[config.mk]
export PLATFORM = ihp-sg13g2
export DESIGN_NAME = alu_seq_ctrl
export DESIGN_NICKNAME = d
export VERILOG_FILES = /design/src/rtl/alu_seq_pkg.sv /design/src/rtl/alu_seq_ctrl.sv
export SDC_FILE = /design/constraint.sdc
export NUM_CORES = 1
export LEC_CHECK = 0
export BUFFER_PORTS_ARGS = -buffer_cell sg13g2_buf_2
export CORE_ASPECT_RATIO = 0.75
export CORE_MARGIN = 24
export CORE_UTILIZATION = 42
export CTS_BUF_LIST = sg13g2_buf_4
export DETAILED_ROUTE_END_ITERATION = 7
export PLACE_DENSITY = 0.71
export SYNTH_ARGS = -nofsm -noshare
export SYNTH_HDL_FRONTEND = slang
export SYNTH_SLANG_ARGS = --single-unit
[constraint.sdc]
create_clock -name clk -period 1.6 [get_ports clk]
set_input_delay 0.16 -clock clk [delete_from_list [all_inputs] [get_ports clk]]
set_output_delay 0.16 -clock clk [all_outputs]
set_load 0.01 [all_outputs]
[src/rtl/alu_seq_pkg.sv]
// Shared definitions for the ALU sequencer: datapath width, ALU opcodes and FSM states.
// The opcode encoding is common to the decoder, the sequencer and the ALU.
package alu_seq_pkg;

  localparam int ALU_W = 16;

  localparam logic [2:0] OP_LDAC = 3'd0;
  localparam logic [2:0] OP_ADD  = 3'd1;
  localparam logic [2:0] OP_XOR  = 3'd2;
  localparam logic [2:0] OP_MUL  = 3'd3;
  localparam logic [2:0] OP_DIV  = 3'd4;
  localparam logic [2:0] OP_MOD  = 3'd5;
  localparam logic [2:0] OP_DBL  = 3'd6;
  localparam logic [2:0] OP_SUB  = 3'd7;

  typedef enum logic [2:0] {
    S_IDLE,
    S_LOAD,
    S_ISSUE,
    S_CAPT,
    S_FLAG,
    S_DONE
  } state_t;

  function automatic logic is_div_op(input logic [2:0] op);
    return (op == OP_DIV) || (op == OP_MOD);
  endfunction

endpackage

[src/rtl/alu_seq_ctrl.sv]
// Accumulator sequencer driving a registered ALU: one command at a time over valid/ready.
// Optional divide-by-zero rejection is enabled with `define ALU_SEQ_DIVZERO_CHK_EN.
module alu_seq_ctrl
  import alu_seq_pkg::*;
#(
  parameter int W = ALU_W
) (
  input  logic         clk,
  input  logic         rst_n,
  input  logic         cmd_valid,
  output logic         cmd_ready,
  input  logic [2:0]   cmd_op,
  input  logic [W-1:0] cmd_operand,
  output logic [W-1:0] alu_in1,
  output logic [W-1:0] alu_in2,
  output logic [2:0]   alu_op,
  input  logic [W-1:0] alu_result,
  input  logic         alu_z,
  output logic [W-1:0] ac,
  output logic         z_flag,
  output logic         busy,
  output logic         done,
  output logic         err
);

  state_t       state;
  state_t       state_nxt;
  logic [2:0]   op_q;
  logic [W-1:0] operand_q;
  logic [W-1:0] ac_q;
  logic         z_q;
  logic         accept;
  logic         div_zero;

`ifdef ALU_SEQ_DIVZERO_CHK_EN
  logic err_q;

  assign div_zero = is_div_op(cmd_op) && (cmd_operand == '0);

  // A rejected command goes straight to DONE, so err_q is high exactly in that DONE cycle.
  always_ff @(posedge clk) begin
    if (!rst_n) begin
      err_q <= 1'b0;
    end else begin
      err_q <= accept && div_zero;
    end
  end

  assign err = err_q;
`else
  assign div_zero = 1'b0;
  assign err      = 1'b0;
`endif

  assign accept  = cmd_valid && cmd_ready;
  assign alu_in1 = ac_q;
  assign alu_in2 = operand_q;
  assign ac      = ac_q;
  assign z_flag  = z_q;
  assign busy    = !cmd_ready;

  always_ff @(posedge clk) begin
    if (!rst_n) begin
      state <= S_IDLE;
    end else begin
      state <= state_nxt;
    end
  end

  always_comb begin
    state_nxt = state;
    cmd_ready = 1'b0;
    alu_op    = 3'd0;
    done      = 1'b0;
    case (state)
      S_IDLE: begin
        cmd_ready = 1'b1;
        if (cmd_valid) begin
          if (cmd_op == OP_LDAC) begin
            state_nxt = S_LOAD;
          end else if (div_zero) begin
            state_nxt = S_DONE;
          end else begin
            state_nxt = S_ISSUE;
          end
        end
      end
      S_LOAD:  state_nxt = S_DONE;
      // The only cycle a non-zero opcode reaches the ALU; zero elsewhere holds its result.
      S_ISSUE: begin
        alu_op    = op_q;
        state_nxt = S_CAPT;
      end
      S_CAPT:  state_nxt = S_FLAG;
      S_FLAG:  state_nxt = S_DONE;
      S_DONE: begin
        done      = 1'b1;
        state_nxt = S_IDLE;
      end
      default: state_nxt = S_IDLE;
    endcase
  end

  // The ALU zero flag lags its result by a cycle, hence AC in CAPT and the flag in FLAG.
  always_ff @(posedge clk) begin
    if (!rst_n) begin
      op_q      <= 3'd0;
      operand_q <= '0;
      ac_q      <= '0;
      z_q       <= 1'b0;
    end else begin
      if (accept) begin
        op_q      <= cmd_op;
        operand_q <= cmd_operand;
      end
      case (state)
        S_LOAD: begin
          ac_q <= operand_q;
          z_q  <= (operand_q == '0);
        end
        S_CAPT:  ac_q <= alu_result;
        S_FLAG:  z_q  <= alu_z;
        default: ;
      endcase
    end
  end

endmodule

**After elaboration in Yosys (flattened, before gate mapping)**

Cells that the tools add are included.

- Bits in registers: 39
- Output and inout port bits: 56

- Equality and inequality tests: 6
- Mux-type cells: 8
- Reductions and logical operators: 8

Operator list:

| operator | number |
|---|---|
| $pmux 16 s2 | 1 |
| $logic_not 16->1 | 1 |
| $pmux 3 s4 | 1 |
| $eq 3x2->1 const B | 2 |
| $eq 3x3->1 const B | 2 |
| $logic_not 3->1 | 2 |
| $mux 3 | 2 |
| $reduce_bool 2->1 | 2 |
| $eq 3x1->1 const B | 1 |
| $mux 1 | 2 |
| $mux 2 | 1 |
| $ne 2x2->1 const B | 1 |
| $pmux 1 s2 | 1 |
| $reduce_or 2->1 | 1 |
| $logic_and 1x1->1 | 1 |
| $logic_not 1->1 | 1 |

**Logic depth before layout (Yosys ltp)**

Gate-level depths: netlist of run 1.

- Word-level depth: 4
- Depth in mapped cells: 6
- Mapped depth without buffers: 4

**Worst setup path after synthesis of run 1**

No wires, ideal clock.

- Kind: reg2reg
- Start point: reg state[2]
- End point: reg operand_q[11], in the netlist alu_in2[11]
- Arrival: 0.756 ns
- Required time: 1.474 ns
- Slack: 0.717 ns
- Cell stages (with the launch flop): 6
- Period minus slack after synthesis: 0.883 ns
- Cells stage by stage: dfrbpq_1 -> buf_4 -> nor3_2 -> buf_1 -> nand3_1 -> a21oi_1

- Longest elaborated chain between the ends: 3

Ends and longest elaborated chain:

| what | line | source |
|---|---|---|
| start, declared | alu_seq_ctrl.sv:26 | `state_t state;` |
| start signal, assigned | alu_seq_ctrl.sv:66 | `state <= state_nxt;` |
| $logic_not 3->1 | alu_seq_ctrl.sv:75 | `case (state)` |
| $mux 1 | alu_seq_ctrl.sv:75 |  |
| via cmd_ready | alu_seq_ctrl.sv:11 | `output logic cmd_ready,` |
| $logic_and 1x1->1 | alu_seq_ctrl.sv:55 | `assign accept = cmd_valid && cmd_ready;` |
| end signal, assigned | alu_seq_ctrl.sv:114 | `operand_q <= cmd_operand;` |
| end, declared | alu_seq_ctrl.sv:29 | `logic [W-1:0] operand_q;` |

The timed path passes the listed nets, and every way through them passes these cells.
A chain may end at the register's enable or synchronous reset.

**Worst setup path after layout of run 1**

- Start point: reg state[1]
- End point: out alu_op[2]

- Longest elaborated chain between the ends: 2

Ends and longest elaborated chain:

| what | line | source |
|---|---|---|
| $eq 3x2->1 | alu_seq_ctrl.sv:75 |  |
| $mux 3 | alu_seq_ctrl.sv:75 |  |
| end, declared | alu_seq_ctrl.sv:16 | `output logic [2:0] alu_op,` |

No other way between the ends.

==> results_dict.tcl, run 1 <==
set metrics [dict create \
    grt_overflow 0 \
    timing.rr.end "ac[5]" \
    dp_hpwl_mm 7.373 \
    ys_seq_area_share_pct 52.39 \
    cts.htree.levels 3 \
    synth_ff_type "dfrbpq_1" \
    die_h_um 128.7 \
    status "finished clean" \
    finalHoldViolCount 0 \
    critPathMaxStageDelay_ns 0.22 \
    syn2layout_area_growth_pct 31.94 \
    timing.critical_path.buf_inv 3 \
    place_congestion 0.5640 \
    vias 1801 \
    hold_ws_ns 0.1000 \
    arrival_ns 1.15 \
    clk_pin_slew_ns 0.04 \
    ctsHoldBuffers 0 \
    drive_above_1_share_pct 29.33 \
    dieArea_mm2 0.02003 \
    syn_area_mm2 0.003647 \
    critPathCaptureType "output port" \
    clock-skew-final_ns 0.006750 \
    cts_buffer_depth 2 \
    drt_iter0_drc 69 \
    p_per_area_mw_per_mm2 583.0 \
    post-route-drc-count 0 \
    hp-class "input pin to flop" \
    slew_headroom_pct 90.29 \
    cts_resized 0 \
    cap_violations 0 \
    antenna_found_initial 0 \
    start_util_pct 44.87 \
    tns_ns 0 \
    peakVddDrop_v 0.004202 \
    critPathSlowestCell "nor3_1" \
    synth_warnings 1 \
    cp_cell_sequence "buf_1, inv_1, nor3_1, and2_1, buf_2" \
    crit_type "flop to output port" \
    hold_depth 3 \
    r2r_start "state[1]" \
    coreArea_mm2 0.008129 \
    cts_buffers 9 \
    grt_pass1_wl_mm 13.04 \
    root_buffer "buf_4" \
    r2r_cells 5 \
    start_kind "flop" \
    rrSetupSlack_ns 0.54 \
    hp-start "rst_n" \
    path_max_fanout 8 \
    syn_area_per_cell_um2 16.00 \
    fin_nets 398 \
    routed_wl_mm 8.865 \
    grt_start_max_net_pins 9 \
    antenna_cells 0 \
    ant_nets 0 \
    cp-startpoint "state[1]" \
    cts_tree "built" \
    numPortBuffers 93 \
    first_global_vias 1982 \
    ys_seq_elements 39 \
    required_ns 1.44 \
    io_pins 95 \
    rsz0062_at_grt "false" \
    syn_inst 228 \
    grt_use_total_pct 6.068 \
    drv_fanout 0 \
    final_cell_mix "buf_2 (93), dfrbpq_1 (39), tiehi (39)" \
    whs_endpoint "z_flag" \
    fin_crit_ns 1.311 \
    synth_cell_types 23 \
    power_leakage_nw 226.6 \
    clkSinkCount 39 \
    wl_per_cell_um 24.76 \
    clock_latency_ns 0.23 \
    worst_pin_slew_ns 0.2435 \
    die_w_um 155.6 \
    post-cts-setup-buffers 0 \
    mostFrequentLayoutCell "buf_2" \
    setup_viol 0 \
    clock.fmax_mhz 762.6 \
    vias_per_cell 5.031 \
    period_share_pct 81.96 \
    first_pass_iters 4 \
    rows 20 \
    maxSlewViolCount 0 \
    path_delay_family "simple AND/OR/NAND/NOR gates" \
    tap-cell-count 0 \
]
## worst max path at each step
stage	to	slack, ns	cells past startpoint
detailed placement	alu_op[0]	0.54	5
global route	alu_op[1]	0.16	5
CTS	alu_op[0]	0.29	5
global placement	alu_op[0]	0.57	5
floorplan	alu_in2[11]	0.72	5
finish	alu_op[2]	0.29	5
## power breakdown
part / switching [mW] / internal [mW] / total (mW)
Clock: 0.215 / 0.208 / 0.423
Combinational: 0.399 / 0.350 / 0.749
Sequential: 0.0881 / 1.55 / 1.63
Total: 0.702 / 2.10 / 2.81
## per-stage QoR
stage	power (mW)	instances	area, µm²	worst slack [ns]	util [%]
floorplan	2.100	266	3923	0.7174	-
global placement	2.401	348	4676	0.5675	57.52
detailed placement	2.413	348	4676	0.5441	57.52
CTS	2.833	358	4812	0.2862	59.20
global route	2.966	358	4812	0.1578	59.20
finish	2.805	358	4812	0.2887	59.20
## state kept, by name, indices dropped and copies added (netlist names)
| register | cells |
|---|---|
| op_q | 3 |
| state | 3 |
| ac | 16 |
| z_flag | 1 |
| alu_in2 | 16 |
## per-layer routing
| metal | share of wire [%] | track usage, % | wire length, µm |
|---|---|---|---|
| Metal2 | 53 | 14.52 | 4722 |
| Metal3 | 46 | 10.18 | 4072 |
| Metal4 | 0.79 | 0.1175 | 70 |
| Metal5 | 0 | 0 | 0 |
## cells in the mapped netlist (2+ instances only)
| library cell | number | area share (%) |
|---|---|---|
| a21oi_1 | 24 | 6.0 |
| and2_1 | 5 | 1.2 |
| and3_1 | 2 | 0.70 |
| buf_1 | 29 | 5.8 |
| buf_2 | 2 | 0.50 |
| dfrbpq_1 | 39 | 52 |
| inv_1 | 4 | 0.60 |
| mux2_1 | 16 | 8.0 |
| nand2_1 | 19 | 3.8 |
| nand2b_1 | 3 | 0.75 |
| nand3_1 | 19 | 4.7 |
| nor2_1 | 32 | 6.4 |
| nor3_1 | 17 | 4.2 |
| nor4_1 | 5 | 1.5 |
| o21ai_1 | 4 | 1.0 |
## cell families (layout without fill, tap and decap cells)
group	Yosys count	after routing	synth area share [%]
other	2	40	0.3980
buffers and inverters	36	128	7.264
AOI/OAI and AO/OA	28	28	6.965
DFF	39	39	52.39
and+or+nand+nor	107	107	25.02
muxes	16	16	7.960
## worst register-to-register path, stage delays in order (launching register included)
cell	delay, ns
dfrbpq_1	0.20
buf_1	0.17
buf_1	0.24
mux2_1	0.21
nor2_1	0.08
nor3_1	0.05
## area by class of cell
type / count / area, µm²
Inverter: 4 / 21.77
Timing Repair Buffer: 114 / 996.1
Multi-Input combinational cell: 151 / 1457
Clock buffer: 9 / 130.6
Tie cell: 40 / 290.3
Fill cell: 471 / 3317
Sequential cell: 39 / 1911
Clock inverter: 1 / 5.443
Power figures use the tool's default switching activity.
==> run 2, diff against run 1 <==
ABC_AREA = 1   (was default)
PLACE_DENSITY = 0.75   (was 0.71)
clock period = 1.2 ns   (was 1.6 ns; I/O delays follow)
==> results_dict.tcl, run 2 <==
set metrics [dict create \
    syn2layout_area_growth_pct 32.44 \
    nFillCells 478 \
    setup_viol 0 \
    tns_ns 0 \
    synth_cell_types 20 \
    post-cts-setup-buffers 0 \
    finalHoldViolCount 0 \
    syn_area_mm2 0.003569 \
    start_util_pct 44.50 \
    p_per_area_mw_per_mm2 881.1 \
    grt_overflow 0 \
    ctsHoldBuffers 0 \
    drive_above_1_share_pct 28.95 \
    first_global_vias 1956 \
    pwr-share-clk_pct 13.8 \
    status "finished clean" \
    rsz0062_at_grt "false" \
    p_total_mw 4.164 \
    final_cell_mix "buf_2 (95), a21oi_1 (54), dfrbpq_1 (39), tiehi (39), o21ai_1 (37)" \
    p_seq_share_pct 56.5 \
    crit_type "flop to flop" \
    fin_crit_ns 1.043 \
    die_h_um 127.8 \
    vias 1836 \
    netSwitchingFraction_pct 28.31 \
    critPathCaptureType "flop" \
    cts_tree "built" \
    vias_per_cell 4.922 \
    root_buffer "buf_4" \
    drv_fanout 0 \
    path_max_fanout 8 \
    dp_hpwl_mm 7.507 \
    required_ns 1.31 \
    worst_pin_slew_ns 0.1545 \
    grt_start_max_net_pins 9 \
    cts.htree.levels 3 \
    yosys-top-cells-area "dfrbpq_1 (54%), a21oi_1 (14%), o21ai_1 (9.4%), nor2_1 (6.1%), buf_1 (5.3%)" \
    drt_iter0_drc 122 \
    synth_warnings 1 \
    maxSlewViolCount 0 \
    grt_use_total_pct 6.209 \
    synth_ff_type "dfrbpq_1" \
    synth_comb_area_leader "compound AO/OA/AOI/OAI gates" \
    cts_resized 0 \
    ys_seq_elements 39 \
    syn_area_per_cell_um2 14.93 \
    arrival_ns 1.16 \
    muxShareOfSynthArea_pct 0 \
    intPower_mw 2.985 \
    clk_pin_slew_ns 0.04 \
    p_sw_mw 1.179 \
    cts_buffers 9 \
    period_share_pct 86.88 \
    clock_latency_ns 0.23 \
    clock.fmax_mhz 959.2 \
    ant_nets 0 \
    dieArea_mm2 0.01974 \
    start_kind "flop" \
    coreArea_mm2 0.008020 \
    synth_compound_gate_area_share_pct 23.13 \
    wl_per_cell_um 23.60 \
    io_pins 95 \
    grt_pass1_wl_mm 13.20 \
    synthTopCellsByCount "a21oi_1 (54), dfrbpq_1 (39), o21ai_1 (37)" \
    comb_power_share_pct 29.8 \
    place_congestion 0.5586 \
    numPortBuffers 93 \
    synth-simple-area-share_pct 11.29 \
    antenna_found_initial 0 \
    clock-skew-final_ns 0.004949 \
    tap-cell-count 0 \
    synth_top_cell_area_share_pct 53.53 \
    synth_top_area_cell "dfrbpq_1" \
    power_leakage_nw 223.1 \
    post-route-drc-count 0 \
    antenna_cells 0 \
    first_pass_iters 4 \
    cts_buffer_depth 2 \
    routed_wl_mm 8.802 \
    fin_nets 413 \
    die_w_um 154.4 \
    slew_headroom_pct 93.84 \
    synth_most_common_cell "a21oi_1" \
    rows 20 \
    hp-class "input pin to flop" \
    mostFrequentLayoutCell "buf_2" \
    ys_seq_area_share_pct 53.53 \
    synth_xor_area_share_pct 0 \
    peakVddDrop_v 0.005969 \
    clkSinkCount 39 \
    syn_inst 239 \
    cap_violations 0 \
]
## run 2: cell families after synthesis
group / Yosys count
compound gates: 91
buf+inv: 56
simple gates: 51
flops: 39
other cells: 2
## run 2: through the flow
stage / hold WS [ns] / worst slack [ns] / std cells / area (µm²) / util (%)
global route: 0.08056 / 0.0004667 / 373 / 4727 / 58.94
floorplan: 0.2605 / 0.2795 / 277 / 3845 / -
global placement: 0.2798 / 0.2411 / 363 / 4590 / 57.24
CTS: 0.08473 / 0.1621 / 373 / 4727 / 58.94
detailed placement: 0.2826 / 0.1732 / 363 / 4590 / 57.24
finish: 0.08878 / 0.1575 / 373 / 4727 / 58.94
## run 2: layout make-up
cell class              count  area (µm²)  area share, %
inverters                  24       132.5          2.802
repair buffers            118        1029          21.77
multi-input cells         142        1228          25.99
tie cells                  40       290.3          6.142
clock buffers               9       130.6          2.764
flip-flops and latches     39        1911          40.42
clock inverters             1       5.443         0.1152
## run 2: routing by layer
layer	vias to the layer above	GRT usage (%)	routed length (µm)
Metal5	-	0	0
Metal2	779	15.48	4631
Metal1	1031	-	-
Metal4	0	0	132
Metal3	26	10.04	4038
## run 2: worst paths after layout
path / from / to / slack [ns] / cells past startpoint
worst max-delay path: state[0] / alu_in2[11] / 0.16 / 7
worst min-delay path: rst_n / alu_in2[2] / 0.09 / 3
worst max register to register: state[0] / alu_in2[11] / 0.16 / 7
worst min register to register: op_q[1] / op_q[1] / 0.29 / 2
## run 2: worst max-delay path: stages (launching register included)
cell and delay [ns]:
dfrbpq_1 0.23, nor2_2 0.09, nand2_2 0.09, inv_2 0.05, nand2_2 0.11, buf_1 0.17
o21ai_1 0.13, a21oi_1 0.05
## run 2: power by group through the flow
| stage | clock [mW] | combinational [mW] | sequential (mW) |
|---|---|---|---|
| floorplan | 0 | 0.733 | 2.39 |
| global placement | 0 | 1.25 | 2.36 |
| detailed placement | 0 | 1.27 | 2.38 |
| CTS | 0.586 | 1.27 | 2.36 |
| global route | 0.634 | 1.41 | 2.39 |
| finish | 0.573 | 1.24 | 2.35 |
==> run 3, diff against run 2 <==
CORE_MARGIN = 22   (was 24)
==> results_dict.tcl, run 3 (synthesis results as in run 2) <==
set metrics [dict create \
    rows 20 \
    crit_type "flop to flop" \
    clock_latency_ns 0.23 \
    cap_violations 0 \
    p_sw_mw 1.162 \
    hp-start "cmd_operand[6]" \
    multi_input_area_mm2 0.001228 \
    dieArea_mm2 0.01863 \
    grt_overflow 0 \
    slew_headroom_pct 93.74 \
    fin_crit_ns 1.057 \
    drive_above_1_share_pct 29.68 \
    p_per_area_mw_per_mm2 876.0 \
    placed_cells 364 \
    r2r_start "state[1]" \
    ctsHoldBuffers 0 \
    worst_pin_slew_ns 0.1570 \
    syn2layout_area_growth_pct 33.10 \
    vias 1810 \
    antenna_found_initial 0 \
    clock-skew-final_ns 0.004338 \
    antenna_cells 0 \
    post-route-drc-count 0 \
    start_kind "flop" \
    place_congestion 0.5709 \
    grt_use_total_pct 6.232 \
    intPower_mw 2.999 \
    pwr-share-clk_pct 13.6 \
    mostFrequentLayoutCell "buf_2" \
    setup_viol 0 \
    grt_pass1_wl_mm 12.43 \
    power_leakage_nw 224.0 \
    nFillCells 476 \
    cts.htree.levels 3 \
    numPortBuffers 93 \
    io_pins 95 \
    vias_per_cell 4.840 \
    critPathCaptureType "flop" \
    netSwitchingFraction_pct 27.92 \
    path_max_fanout 8 \
    rrSetupSlack_ns 0.14 \
    cts_buffer_depth 2 \
    drv_fanout 0 \
    whs_endpoint "alu_in2[6]" \
    start_util_pct 44.50 \
    r2r_cells 6 \
    stdcell_count 374 \
    maxSlewViolCount 0 \
    die_h_um 123.8 \
    die_w_um 150.4 \
    final_cell_mix "buf_2 (96), a21oi_1 (54), dfrbpq_1 (39), tiehi (39), o21ai_1 (37)" \
    cts_resized 0 \
    status "finished clean" \
    cts_buffers 9 \
    clock.fmax_mhz 945.8 \
    wl_per_cell_um 22.54 \
    hp-class "input pin to flop" \
    seq_area_mm2 0.001911 \
    tap-cell-count 0 \
    clk_pin_slew_ns 0.04 \
    hold_ws_ns 0.09077 \
    p_seq_share_pct 56.4 \
    timing.rr.end "ac[3]" \
    comb_power_share_pct 30.0 \
    rsz0062_at_grt "false" \
    cts_tree "built" \
    postLayoutCoreUtil_pct 59.23 \
    tns_ns 0 \
    drt_iter0_drc 62 \
    post-cts-setup-buffers 0 \
    ant_nets 0 \
    coreArea_mm2 0.008020 \
    root_buffer "buf_4" \
    clkSinkCount 39 \
    peakVddDrop_v 0.007637 \
    first_pass_iters 4 \
    period_share_pct 88.11 \
    finalHoldViolCount 0 \
    grt_start_max_net_pins 9 \
    routed_wl_mm 8.430 \
    first_global_vias 1880 \
    arrival_ns 1.15 \
    required_ns 1.30 \
    dp_hpwl_mm 7.173 \
    fin_nets 414 \
    hold_depth 3 \
]
[run 3: cell types whose count changed in the layout (fill, tap and decap cells not counted), sizes merged]
cell  delta
buf      +1
[run 3: area by class of cell]
type | count | area share [%]
Sequential cell | 39 | 40.22
Multi-Input combinational cell | 142 | 25.86
Inverter | 24 | 2.788
Clock inverter | 1 | 0.1146
Timing Repair Buffer | 119 | 22.15
Tie cell | 40 | 6.112
Clock buffer | 9 | 2.750
[run 3: stage by stage]
stage	cell area [µm²]	setup WS (ns)	total power, mW
2_1_floorplan	3845	0.2795	3.120
3_3_place_gp	4612	0.1577	3.613
3_5_place_dp	4612	0.1047	3.638
4_1_cts	4748	0.08761	4.204
5_1_grt	4750	0.04672	4.417
6_report	4750	0.1427	4.161
[run 3: worst max path at each step]
| stage | start | end | slack [ns] | cells past startpoint |
|---|---|---|---|---|
| global route | state[1] | ac[3] | 0.05 | 6 |
| finish | state[1] | ac[3] | 0.14 | 6 |
| detailed placement | state[1] | ac[3] | 0.10 | 6 |
| global placement | state[1] | ac[2] | 0.16 | 6 |
| floorplan | state[1] | op_q[2] | 0.28 | 9 |
| CTS | state[1] | ac[3] | 0.09 | 6 |
[run 3: critical path: stages, from the launching register on]
cell and delay (ns):
dfrbpq_1 0.24, buf_1 0.17, buf_1 0.17, buf_2 0.15, nor2_1 0.06, a21oi_1 0.06
a21oi_1 0.07
[run 3: layer usage]
| metal | wire length [µm] | vias to the layer above | part of all wire [%] | track usage, % |
|---|---|---|---|---|
| Metal1 | - | 1034 | - | - |
| Metal2 | 4245 | 747 | 50 | 14.53 |
| Metal3 | 4020 | 29 | 48 | 10.68 |
| Metal4 | 164 | 0 | 1.9 | 0.09754 |
| Metal5 | 0 | - | 0 | 0 |
[run 3: power groups by stage]
stage / clock [mW] / sequential (mW) / combinational (mW)
finish: 0.567 / 2.35 / 1.25
global route: 0.641 / 2.38 / 1.40
CTS: 0.582 / 2.35 / 1.27
detailed placement: 0 / 2.37 / 1.27
global placement: 0 / 2.36 / 1.25
floorplan: 0 / 2.39 / 0.733
